### src/rtl/lsu_data_port_pkg.sv
`default_nettype none
// ============================================================================
//  Module   : lsu_data_port_pkg
//  Brief    : Shared funct3 codes, FSM state encoding and access-legality
//             helper for the load/store data port.
//  Revision : 1.0  initial release
// ============================================================================
package lsu_data_port_pkg;

  // RV32 load/store width codes (funct3)
  localparam logic [2:0] F3_B  = 3'b000;
  localparam logic [2:0] F3_H  = 3'b001;
  localparam logic [2:0] F3_W  = 3'b010;
  localparam logic [2:0] F3_BU = 3'b100;
  localparam logic [2:0] F3_HU = 3'b101;

  typedef enum logic [2:0] {
    S_IDLE    = 3'd0,
    S_RD_ADDR = 3'd1,
    S_RD_DATA = 3'd2,
    S_WR      = 3'd3,
    S_RESP    = 3'd4
  } lsu_state_e;

  // Misaligned halfword/word, reserved funct3, or unsigned-width store.
  function automatic logic access_error(input logic       we,
                                        input logic [2:0] funct3,
                                        input logic [1:0] offset);
    logic r;
    case (funct3)
      F3_B:  r = 1'b0;
      F3_BU: r = we;
      F3_H:  r = offset[0];
      F3_HU: r = offset[0] | we;
      F3_W:  r = (offset != 2'b00);
      default: r = 1'b1;
    endcase
    return r;
  endfunction

endpackage
`default_nettype wire

### src/rtl/lsu_data_port_if.sv
`default_nettype none
// ============================================================================
//  Module   : lsu_data_port_if
//  Brief    : Request/response bundle toward the datapath plus the word-wide
//             sync-read memory port. slave = LSU side, master = datapath and
//             memory side.
//  Revision : 1.0  initial release
// ============================================================================
interface lsu_data_port_if #(
  parameter int ADDR_WIDTH = 10
);
  logic                  req_valid;
  logic                  req_we;
  logic [2:0]            req_funct3;
  logic [31:0]           req_addr;
  logic [31:0]           req_wdata;
  logic                  busy;
  logic                  done;
  logic                  err;
  logic [31:0]           rdata;
  logic [ADDR_WIDTH-1:0] mem_addr;
  logic                  mem_w_en;
  logic [31:0]           mem_w_data;
  logic [31:0]           mem_r_data;

  modport slave (
    input  req_valid, req_we, req_funct3, req_addr, req_wdata, mem_r_data,
    output busy, done, err, rdata, mem_addr, mem_w_en, mem_w_data
  );

  modport master (
    output req_valid, req_we, req_funct3, req_addr, req_wdata, mem_r_data,
    input  busy, done, err, rdata, mem_addr, mem_w_en, mem_w_data
  );
endinterface
`default_nettype wire

### src/rtl/lsu_data_port_byte_lane.sv
`default_nettype none
// ============================================================================
//  Module   : lsu_data_port_byte_lane
//  Brief    : Combinational lane logic: extracts and extends a byte/halfword
//             from a memory word for loads, and splices store data into the
//             old word for sub-word read-modify-write.
//  Revision : 1.0  initial release
// ============================================================================
module lsu_data_port_byte_lane
  import lsu_data_port_pkg::*;
(
  input  wire logic [31:0] word,
  input  wire logic [31:0] wdata,
  input  wire logic [1:0]  offset,
  input  wire logic [2:0]  funct3,
  output logic      [31:0] load_data,
  output logic      [31:0] merge_data
);

  logic [7:0]  w_byte;
  logic [15:0] w_half;

  // Pick the addressed lane and extend it according to the load width.
  always_comb begin
    w_byte    = word[{offset, 3'b000} +: 8];
    w_half    = offset[1] ? word[31:16] : word[15:0];
    load_data = word;
    case (funct3)
      F3_B:    load_data = {{24{w_byte[7]}}, w_byte};
      F3_BU:   load_data = {24'd0, w_byte};
      F3_H:    load_data = {{16{w_half[15]}}, w_half};
      F3_HU:   load_data = {16'd0, w_half};
      default: load_data = word;
    endcase
  end

  // Replace only the addressed lane of the old word with the store data.
  always_comb begin
    merge_data = word;
    case (funct3[1:0])
      2'b00: merge_data[{offset, 3'b000} +: 8] = wdata[7:0];
      2'b01: begin
        if (offset[1]) merge_data[31:16] = wdata[15:0];
        else           merge_data[15:0]  = wdata[15:0];
      end
      2'b10:   merge_data = wdata;
      default: merge_data = word;
    endcase
  end

endmodule
`default_nettype wire

### src/rtl/lsu_data_port.sv
`default_nettype none
// ============================================================================
//  Module   : lsu_data_port
//  Brief    : RV32 load/store unit in front of a word-only sync-read memory.
//             Sub-word stores use read-modify-write; illegal or misaligned
//             accesses complete immediately with err and no memory access.
//  Revision : 1.0  initial release
// ============================================================================
module lsu_data_port
  import lsu_data_port_pkg::*;
#(
  parameter int DATA_WIDTH = 32,
  parameter int ADDR_WIDTH = 10
) (
  input  wire logic        clk,
  input  wire logic        reset,
  lsu_data_port_if.slave   bus
);

  lsu_state_e              r_state;
  logic                    r_we;
  logic [2:0]              r_funct3;
  logic [1:0]              r_offset;
  logic [DATA_WIDTH-1:0]   r_wdata;
  logic                    r_err;
  logic [DATA_WIDTH-1:0]   r_rdata;
  logic [ADDR_WIDTH-1:0]   r_mem_addr;
  logic [DATA_WIDTH-1:0]   r_mem_w_data;

  logic                    w_err;
  logic [31:0]             w_load_data;
  logic [31:0]             w_merge_data;
  logic                    w_unused_addr_hi;

  // Address bits above the memory window wrap and carry no meaning.
  assign w_unused_addr_hi = ^bus.req_addr[31:ADDR_WIDTH];

  assign w_err = access_error(bus.req_we, bus.req_funct3, bus.req_addr[1:0]);

  lsu_data_port_byte_lane u_lane (
    .word       (bus.mem_r_data),
    .wdata      (r_wdata),
    .offset     (r_offset),
    .funct3     (r_funct3),
    .load_data  (w_load_data),
    .merge_data (w_merge_data)
  );

  assign bus.busy       = (r_state != S_IDLE);
  assign bus.done       = (r_state == S_RESP);
  assign bus.err        = r_err;
  assign bus.rdata      = r_rdata;
  assign bus.mem_addr   = r_mem_addr;
  // Gated by reset so the edge that applies reset never commits a write.
  assign bus.mem_w_en   = (r_state == S_WR) && !reset;
  assign bus.mem_w_data = r_mem_w_data;

  // Access sequencer: latch request, walk read/merge/write, pulse completion.
  always_ff @(posedge clk) begin
    if (reset) begin
      r_state      <= S_IDLE;
      r_we         <= 1'b0;
      r_funct3     <= 3'd0;
      r_offset     <= 2'd0;
      r_wdata      <= '0;
      r_err        <= 1'b0;
      r_rdata      <= '0;
      r_mem_addr   <= '0;
      r_mem_w_data <= '0;
    end else begin
      case (r_state)
        S_IDLE: begin
          if (bus.req_valid) begin
            r_we       <= bus.req_we;
            r_funct3   <= bus.req_funct3;
            r_offset   <= bus.req_addr[1:0];
            r_wdata    <= bus.req_wdata;
            r_err      <= w_err;
            r_rdata    <= '0;
            r_mem_addr <= {bus.req_addr[ADDR_WIDTH-1:2], 2'b00};
            if (w_err) begin
              r_state <= S_RESP;
            end else if (bus.req_we && bus.req_funct3 == F3_W) begin
              r_mem_w_data <= bus.req_wdata;
              r_state      <= S_WR;
            end else begin
              r_state <= S_RD_ADDR;
            end
          end
        end
        S_RD_ADDR: r_state <= S_RD_DATA;
        S_RD_DATA: begin
          if (r_we) begin
            r_mem_w_data <= w_merge_data;
            r_state      <= S_WR;
          end else begin
            r_rdata <= w_load_data;
            r_state <= S_RESP;
          end
        end
        S_WR:    r_state <= S_RESP;
        S_RESP:  r_state <= S_IDLE;
        default: r_state <= S_IDLE;
      endcase
    end
  end

endmodule
`default_nettype wire
### src/flat_wrapper.sv
// flat-port wrapper written by rule: the top's interface ports become plain ports
module lsu_data_port_flat import lsu_data_port_pkg::*;
#(
  parameter int DATA_WIDTH = 32,
  parameter int ADDR_WIDTH = 10
)
  (clk, reset, bus_req_valid, bus_req_we, bus_req_funct3, bus_req_addr, bus_req_wdata, bus_mem_r_data, bus_busy, bus_done, bus_err, bus_rdata, bus_mem_addr, bus_mem_w_en, bus_mem_w_data);
  lsu_data_port_if #(.ADDR_WIDTH(ADDR_WIDTH)) bus_i ();
  input  wire logic clk;
  input  wire logic reset;
  input wire logic [$bits(bus_i.req_valid)-1:0] bus_req_valid;
  input wire logic [$bits(bus_i.req_we)-1:0] bus_req_we;
  input wire logic [$bits(bus_i.req_funct3)-1:0] bus_req_funct3;
  input wire logic [$bits(bus_i.req_addr)-1:0] bus_req_addr;
  input wire logic [$bits(bus_i.req_wdata)-1:0] bus_req_wdata;
  input wire logic [$bits(bus_i.mem_r_data)-1:0] bus_mem_r_data;
  output wire logic [$bits(bus_i.busy)-1:0] bus_busy;
  output wire logic [$bits(bus_i.done)-1:0] bus_done;
  output wire logic [$bits(bus_i.err)-1:0] bus_err;
  output wire logic [$bits(bus_i.rdata)-1:0] bus_rdata;
  output wire logic [$bits(bus_i.mem_addr)-1:0] bus_mem_addr;
  output wire logic [$bits(bus_i.mem_w_en)-1:0] bus_mem_w_en;
  output wire logic [$bits(bus_i.mem_w_data)-1:0] bus_mem_w_data;
  assign bus_i.req_valid = bus_req_valid;
  assign bus_i.req_we = bus_req_we;
  assign bus_i.req_funct3 = bus_req_funct3;
  assign bus_i.req_addr = bus_req_addr;
  assign bus_i.req_wdata = bus_req_wdata;
  assign bus_i.mem_r_data = bus_mem_r_data;
  assign bus_busy = bus_i.busy;
  assign bus_done = bus_i.done;
  assign bus_err = bus_i.err;
  assign bus_rdata = bus_i.rdata;
  assign bus_mem_addr = bus_i.mem_addr;
  assign bus_mem_w_en = bus_i.mem_w_en;
  assign bus_mem_w_data = bus_i.mem_w_data;
  lsu_data_port #(.DATA_WIDTH(DATA_WIDTH), .ADDR_WIDTH(ADDR_WIDTH)) u_core (.clk(clk), .reset(reset), .bus(bus_i));
endmodule
### config.mk
export PLATFORM = asap7
export DESIGN_NAME = lsu_data_port_flat
export DESIGN_NICKNAME = d
export VERILOG_FILES = /design/src/rtl/lsu_data_port_pkg.sv /design/src/rtl/lsu_data_port_if.sv /design/src/rtl/lsu_data_port_byte_lane.sv /design/src/rtl/lsu_data_port.sv /design/src/flat_wrapper.sv
export SDC_FILE = /design/constraint.sdc
export NUM_CORES = 1
export LEC_CHECK = 0
export BUFFER_PORTS_ARGS = -buffer_cell BUFx2_ASAP7_75t_R
export CAP_MARGIN = 20
export CORE_UTILIZATION = 44
export CORNER = BC
export CTS_CLUSTER_DIAMETER = 30
export DETAILED_ROUTE_END_ITERATION = 6
export GPL_ROUTABILITY_DRIVEN = 0
export MAX_ROUTING_LAYER = M5
export PLACE_DENSITY = 0.69
export RECOVER_POWER = 25
export SETUP_SLACK_MARGIN = 50.0
export SYNTH_ARGS = -nofsm -noshare
export SYNTH_HDL_FRONTEND = slang
export SYNTH_HIERARCHICAL = 1
export SYNTH_MINIMUM_KEEP_SIZE = 0
export SYNTH_SLANG_ARGS = --single-unit
### constraint.sdc
# times in ps, capacitances in fF
create_clock -name clk -period 516 [get_ports clk]
set_clock_uncertainty 10 [all_clocks]
set_input_delay 25.8 -clock clk [delete_from_list [all_inputs] [get_ports clk]]
set_output_delay 25.8 -clock clk [all_outputs]
set_load 0.5 [all_outputs]
==> run metrics, run 1 <==
Seq/Total Area, Yosys 0.356; Distinct cells, synth 33; Post-Route WL approximately 2.6 mm; capturing point of the worst reg2reg path u_core/bus.mem_w_data[12]; io pins 181; setup violators final 0; core area 208 µm²; share of layout cells above drive strength 1 0.509; IO buf count roughly 160; die area 274 µm²; hold depth 2; routed len/inst 2.35 µm; Die H 16.6 µm; cts repair resizes 0; worst path bufs/invs 0; worst r2r src u_core/r_state[0]; fin crit period 432 ps; All-Layer GR Usage 0.147; vias 8313; area leader, netlist DFFHQNx1; Rel. slew slack 0.428; grt ovf 0; final hold vios 0; post-synth top area share 0.356; post-CTS setup buffers 0; Post-synth top cells INVx1 (121), DFFHQNx1 (114), AO21x1 (78); Leak 72.2 nW; Crit Path Max Fanout 50; Routed Antenna Nets 0; clk buf depth 2; Root Driver BUFx4; Worst Path Arrival 474 ps; Final Cycle Share 0.837; Post-route DRC 0; largest net degree at the start of global routing 51; RSZ-0062 raised after global routing false; fmax between 2 and 2.5 GHz; Min-Delay Endpoint u_core/bus.mem_w_data[31]; synthesized area 93.3 µm²; CP max stage delay around 100 ps; # diodes 0; DR iter-0 viols 254; CTS tree done; Post-synth ARST share 0; Die Wd approximately 17 µm; hold_sp reset; slowest cell on the critical path NAND3x2; Top delay family on crit path simple AND/OR/NAND/NOR gates; top_reg_cell synth DFFHQNx1; Reg2Reg Depth 4; Peak supply drop approximately 3.4 mV; post-synthesis cell count 736; count leader, synth INVx1; TritonCTS buffer count 17; HP Class input port to register; max_cap viols 0; Syn. warnings 34; Synth Area per Inst 0.127 µm²; setup_tns 0 ps; vias per cell 7.36; critical-path cell list AND3x2 > OAI21x1 > NAND3x2 > AOI211x1; hpwl dp 1.80 mm; Layout Area Growth over Synthesis 29.6%; row cnt 53; Synth Register Bits between 100 and 150; Worst EP required between 500 and 600 ps; largest cells by area after synthesis DFFHQNx1 (36%), AO21x1 (7.3%), OA211x2 (7.3%), AOI211x1 (6.0%), INVx1 (5.7%); H-tree levels 4; first-pass GRT wire length 3.98 mm; clock slew seen by the registers of the worst setup and hold paths 13 ps; crit path capture type register; CTS sink count 114; Nets between 1k and 1.5k; status finished clean; Cell Pwr Density 9510 nW/µm²; number of global-route vias before repair 7590; Slew Limit Fails 0; flop2flop setup slack 84 ps; Pre-antenna DRT Iters 4; crit path launch type register; Hold WS approximately 1.0 ps; Final Power around 1.1 mW; clock latency on the worst-skew pair 64 ps; Crit Path Class register to register; Initial Utilization 0.449; worst slew pin tran 183 ps
-- worst max path at each step --
stage,from,endpoint,slack (ps),cells after the start
after detailed placement,u_core/r_state[0],u_core/bus.mem_w_data[16],111,4
after floorplan,u_core/r_funct3[1],u_core/bus.mem_w_data[21],274,10
final,u_core/r_state[0],u_core/bus.mem_w_data[12],84,4
after global routing,u_core/r_state[0],u_core/bus.mem_w_data[12],73,4
after global placement,u_core/r_state[0],u_core/bus.mem_w_data[16],115,4
after CTS,u_core/r_state[0],u_core/bus.mem_w_data[17],109,4
-- routing by layer --
layer	vias up	wire, µm	track usage
M1	3211	-	-
M2	4425	1080	0.281
M3	580	1230	0.210
M4	97	255	0.0312
M5	0	82	0.0318
M6	0	0	-
M7	-	0	-
-- area by class of cell --
cell class | count | area, µm²
tap | 106 | 3.09
clock inverter | 10 | 1.15
multi-input combinational | 432 | 49.3
clock buffer | 22 | 5.23
tie | 2 | 0.0875
sequential | 114 | 33.2
timing repair buffer | 320 | 23.4
fill | 1159 | 87.0
inverter | 123 | 5.41
-- placed cells by master, fill, tap and decap left out, types with 16 or more instances in the layout --
cell type,count
AO22x1,33
DFFHQNx1,114
BUFx10,16
AND2x2,31
INVx1,121
OR3x1,16
OAI21x1,35
BUFx2,315
AO21x1,78
OR2x2,36
OA211x2,58
AND4x1,34
AOI211x1,32
AO222x2,23
-- per-stage QoR --
stage | instance area (µm²) | std cells | util | setup WS (ps)
after global routing | 121 | 1129 | 0.581 | 73.0
after CTS | 120 | 1118 | 0.578 | 109
after floorplan | 93.3 | 737 | - | 274
after global placement | 103 | 938 | 0.495 | 115
final | 121 | 1129 | 0.581 | 84.4
after detailed placement | 103 | 938 | 0.495 | 111
-- logic make-up (layout without fill, tap and decap cells) --
group,Yosys count,after routing,synth area share
flip-flops,114,114,0.356
AND/OR/NAND/NOR,140,140,0.141
AO/OA/AOI/OAI,292,292,0.387
other,1,2,0.000469
buffers and inverters,189,475,0.115
-- sequential cells by signal (all words and copies together) (netlist names) --
name	flops
u_core/bus.err	1
u_core/bus.mem_w_data	32
u_core/bus.rdata	32
u_core/r_funct3	3
u_core/r_state	3
u_core/bus.mem_addr	8
u_core/r_wdata	32
u_core/r_offset	2
u_core/r_we	1
-- where the power goes --
group / switching [mW] / internal, mW / total [mW]
clock: 0.169 / 0.304 / 0.473
sequential: 0.0111 / 0.371 / 0.382
combinational: 0.142 / 0.152 / 0.294
total: 0.322 / 0.827 / 1.15
-- timing repair --
| action | in CTS | in global routing |
|---|---|---|
| hold endpoints to repair | 96 | 11 |
| endpoints found under the setup margin | 0 | 0 |
| hold buffers | 148 | 11 |
Note: power is estimated with default switching activity, not from simulation.
==> run 2, diff against run 1 <==
==> constraint.sdc (replaced) <==
# times in ps, capacitances in fF
create_clock -name clk -period 440 [get_ports clk]
set_clock_uncertainty 10 [all_clocks]
set_input_delay 22 -clock clk [delete_from_list [all_inputs] [get_ports clk]]
set_output_delay 22 -clock clk [all_outputs]
set_load 0.5 [all_outputs]
==> run 2 against run 1 <==
Critical path depth rose by 5. Clock power rose by 5.3%. Hold slack improved by 0.74 ps. Combinational power rose by 21%. Die area did not move. First-iteration DRC count rose by 9.1%. Final cell count rose by 2.3%. Non-clock buffer count rose by 26. Register-to-register slack improved by 28 ps. Wire length fell by 1.5%. Core utilization rose by 0.52 points. Critical path type unchanged. Largest cell class unchanged.
==> run metrics, run 2 (synthesized netlist as in run 1, its figures left out) <==
clock latency on the worst-skew pair 63 ps; Final Power about 1.3 mW; clock slew seen by the registers of the worst setup and hold paths roughly 10 ps; vias per cell 7.33; io pins 181; All-Layer GR Usage 0.147; Crit Path Class register to register; Slew Limit Fails 0; core area around 210 µm²; Hold WS 1.76 ps; largest net degree at the start of global routing 51; CTS tree done; IO buf count 156; fin crit period 328 ps; die area 274 µm²; max_cap viols 0; row cnt 53; Leak 72.8 nW; M3 Routed Length 1.21 mm; grt ovf 0; clk buf depth 2; vias 8471; commonest non-fill, non-tap cell in the layout BUFx2; M2 wire length 1.07 mm; Nets 1139; HP Class input port to register; number of global-route vias before repair 7674; Post-Route WL roughly 2.6 mm; CP max stage delay 58 ps; Routed Antenna Nets 0; Cell Pwr Density 10700 nW/µm²; Worst EP required 483 ps; M4 wire len 254 µm; status finished clean; Die Wd about 17 µm; Rel. slew slack 0.481; H-tree levels 4; worst slew pin tran 166 ps; # diodes 0; Final Util 0.587; fmax 3.05 GHz; crit path launch type register; critical-path cell list INVx1 > INVx1 > AND2x2 > OA21x2 > AO222x2 > OR2x2 > OAI21x1 > AND4x1 > AOI211x1; Post-route DRC 0; RSZ-0062 raised after global routing false; first-pass GRT wire length 4.01 mm; crit path capture type register; worst path bufs/invs 2; Peak supply drop 3.19 mV; Crit Path Max Fanout 24; setup ws final 112 ps; Top delay family on crit path buffers and inverters; Layout Area Growth over Synthesis 30.8%; DR iter-0 viols 277; final hold vios 0; setup violators final 0; hpwl dp roughly 1.8 mm; Root Driver BUFx4; Initial Utilization 0.449; Pre-antenna DRT Iters 4; Worst Path Arrival 371 ps; slowest cell on the critical path INVx1; routed len/inst around 2.3 µm; setup_tns 0 ps; TritonCTS buffer count 17; CTS sink count 114; share of layout cells above drive strength 1 0.521; most frequent cell on the critical path INVx1; DP Worst Slack between 100 and 150 ps; Final Cycle Share 0.745; Die H around 17 µm; most frequent cells in the layout BUFx2 (340), INVx1 (121), DFFHQNx1 (114)
-- run 2: area by class of cell --
type / instances / area [µm²]
fillers: 1150 / 85.9
multi-input cells: 432 / 49.3
flip-flops and latches: 114 / 33.2
repair buffers: 346 / 25.4
inverters: 123 / 5.41
clock buffers: 26 / 5.07
well taps: 106 / 3.09
clock inverters: 6 / 0.437
tie cells: 2 / 0.0875
-- run 2: metrics by stage --
step                      cells  cell area, µm²
after floorplan             737            93.3
after global placement      942             103
after detailed placement    942             103
after CTS                  1155             122
after global routing       1155             122
final                      1155             122
-- run 2: power by group --
part           leakage (nW)  switching, mW  total, mW  internal (mW)
sequential             18.6         0.0133      0.449          0.435
combinational          49.1          0.169      0.355          0.186
clock                  5.09          0.172      0.498          0.326
total                  72.8          0.354       1.30          0.948
-- run 2: worst paths after layout --
check,from,end,slack (ps),cells after the start
setup reg to reg,u_core/r_funct3[1],u_core/bus.mem_w_data[23],112,9
setup / recovery,u_core/r_funct3[1],u_core/bus.mem_w_data[23],112,9
hold reg to reg,u_core/bus.mem_w_data[11],u_core/bus.mem_w_data[11],30,1
hold / removal,bus_req_wdata[29],u_core/bus.mem_w_data[29],2,5
-- run 2: metal layers --
metal,track usage,vias up,share of wire
M4,0.0339,102,0.097
M3,0.215,601,0.46
M2,0.277,4505,0.41
M7,-,-,0
M5,0.0280,0,0.029
M1,-,3263,-
M6,-,0,0
-- run 2: tightest hold or removal path, stage by stage --
cell and delay, ps:
BUFx2 10, BUFx2 13, OAI21x1 7, AND4x1 13, AOI211x1 8
-- run 2: what timing repair did --
| action | CTS | global route |
|---|---|---|
| resized for setup | 0 | 0 |
| setup endpoints to repair | 0 | 0 |
| hold buffers | 181 | 0 |
| setup buffers | 0 | 0 |
| endpoints found under the hold margin | 97 | 0 |
==> run 3, diff against run 2 <==
==> constraint.sdc (replaced) <==
# times in ps, capacitances in fF
create_clock -name clk -period 340 [get_ports clk]
set_clock_uncertainty 10 [all_clocks]
set_input_delay 17 -clock clk [delete_from_list [all_inputs] [get_ports clk]]
set_output_delay 17 -clock clk [all_outputs]
set_load 0.5 [all_outputs]
==> run 3 against run 2 <==
Worst setup slack lost 53 ps. Combinational power up 32%. Global-route usage increased by 0.24 points. Total power is 38% higher. Final area increased by 3.2%. Non-clock buffer count up 39. Critical path depth did not move. Sequential share of layout area decreased by 0.83 points. Sequential power is 29% higher. Critical path type unchanged.
==> run metrics, run 3 (synthesized netlist as in run 1, its figures left out) <==
clk buf depth 2; DR iter-0 viols 316; clock slew seen by the registers of the worst setup and hold paths about 11 ps; share of layout cells above drive strength 1 0.540; Rel. slew slack 0.581; grt ovf 0; hpwl dp 1.85 mm; setup_tns 0 ps; Reg2Reg Depth 9; DP Worst Slack 45.8 ps; Routed Antenna Nets 0; largest net degree at the start of global routing 51; placed inst area slightly above 100 µm²; post-CTS setup buffers 0; slowest cell on the critical path AO222x2; CP max stage delay 35 ps; M3 Routed Length 1.22 mm; Crit Path Max Fanout 15; Crit Path Class register to register; commonest non-fill, non-tap cell in the layout BUFx2; vias per cell a little over 7; Initial Utilization 0.449; Post-Route WL 2.66 mm; Worst Path Arrival between 300 and 400 ps; TritonCTS buffer count 17; number of global-route vias before repair 7793; Final Cycle Share 0.826; Crit path depth 9; design area about 130 µm²; RSZ-0062 raised after global routing false; critical-path cell list INVx1 > INVx2 > AND2x2 > OA21x2 > AO222x2 > OR2x2 > OAI21x1 > AND4x1 > AOI211x1; crit path capture type register; worst slew pin tran about 130 ps; Top delay family on crit path compound AO/OA/AOI/OAI gates; max_cap viols 0; Peak supply drop 5.69 mV; M4 wire len approximately 270 µm; Die H roughly 17 µm; most frequent cells in the layout BUFx2 (372), INVx1 (120), DFFHQNx1 (114); clock latency on the worst-skew pair 62 ps; CTS tree done; Root Driver BUFx4; fmax 3.56 GHz; vias 8580; status finished clean; Pre-antenna DRT Iters 4; hold_sp bus_req_addr[5]; fin crit period roughly 280 ps; Nets 1178; Leak 75.8 nW; worst r2r src u_core/r_funct3[1]; H-tree levels 4; flop2flop setup slack 59 ps; worst path bufs/invs 2; worst setup path start u_core/r_funct3[1]; Layout Area Growth over Synthesis 34.9%; Cell Pwr Density 14300 nW/µm²; final hold vios 0; Post-route DRC 0; die area 274 µm²; Worst EP required 384 ps; first-pass GRT wire length approximately 4.1 mm; Die Wd roughly 17 µm; setup violators final 0; All-Layer GR Usage 0.150; core area 208 µm²; # diodes 0; M2 wire length 1.09 mm; routed len/inst ~2.2 µm; io pins around 180; crit path launch type register; Slew Limit Fails 0; hold depth 5; CTS sink count about 110; setup ws final 59.0 ps; row cnt 53; HP Class input port to register; IO buf count 156
-- run 3: worst paths after layout --
path | to
setup / recovery | u_core/bus.mem_w_data[22]
hold / removal | u_core/bus.mem_addr[5]
setup reg to reg | u_core/bus.mem_w_data[22]
hold reg to reg | u_core/bus.mem_w_data[2]
-- run 3: worst register-to-register path, stage by stage (launching register included) --
cell	delay, ps
DFFHQNx1	34
INVx1	35
INVx2	33
AND2x2	34
OA21x2	29
AO222x2	39
OR2x2	18
OAI21x1	6
AND4x1	24
AOI211x1	10
-- run 3: per-stage QoR --
| step | power (mW) | hold WS [ps] | instances | utilization |
|---|---|---|---|---|
| after floorplan | 0.915 | 18.1 | 737 | - |
| after global placement | 0.986 | 29.5 | 947 | 0.499 |
| after detailed placement | 0.985 | 29.7 | 947 | 0.499 |
| after CTS | 1.79 | -4.35 | 1176 | 0.599 |
| after global routing | 1.84 | 0.124 | 1194 | 0.605 |
| final | 1.80 | 2.11 | 1194 | 0.605 |
-- run 3: final cells by class --
type	count	area, µm²
Tap cell	106	3.09
Inverter	123	5.42
Timing Repair Buffer	385	28.3
Tie cell	2	0.0875
Multi-Input combinational cell	432	49.3
Clock buffer	26	5.89
Sequential cell	114	33.2
Clock inverter	6	0.539
Fill cell	1136	82.1
-- run 3: power breakdown --
part	switching (mW)	leakage (nW)	internal, mW
clock network	0.245	6.12	0.502
registers	0.0171	18.6	0.563
logic	0.221	51.1	0.249
-- run 3: what timing repair did --
| action | in CTS | in global routing |
|---|---|---|
| endpoints found under the hold margin | 114 | 18 |
| resized for setup | 1 | 0 |
| hold buffers | 197 | 18 |
| setup endpoints to repair | 8 | 0 |
-- run 3: layer usage --
| metal | up-vias | track usage | part of all wire |
|---|---|---|---|
| M7 | - | - | 0 |
| M6 | 0 | - | 0 |
| M5 | 0 | 0.0275 | 0.030 |
| M4 | 102 | 0.0317 | 0.10 |
| M3 | 656 | 0.215 | 0.46 |
| M2 | 4481 | 0.289 | 0.41 |
| M1 | 3341 | - | - |
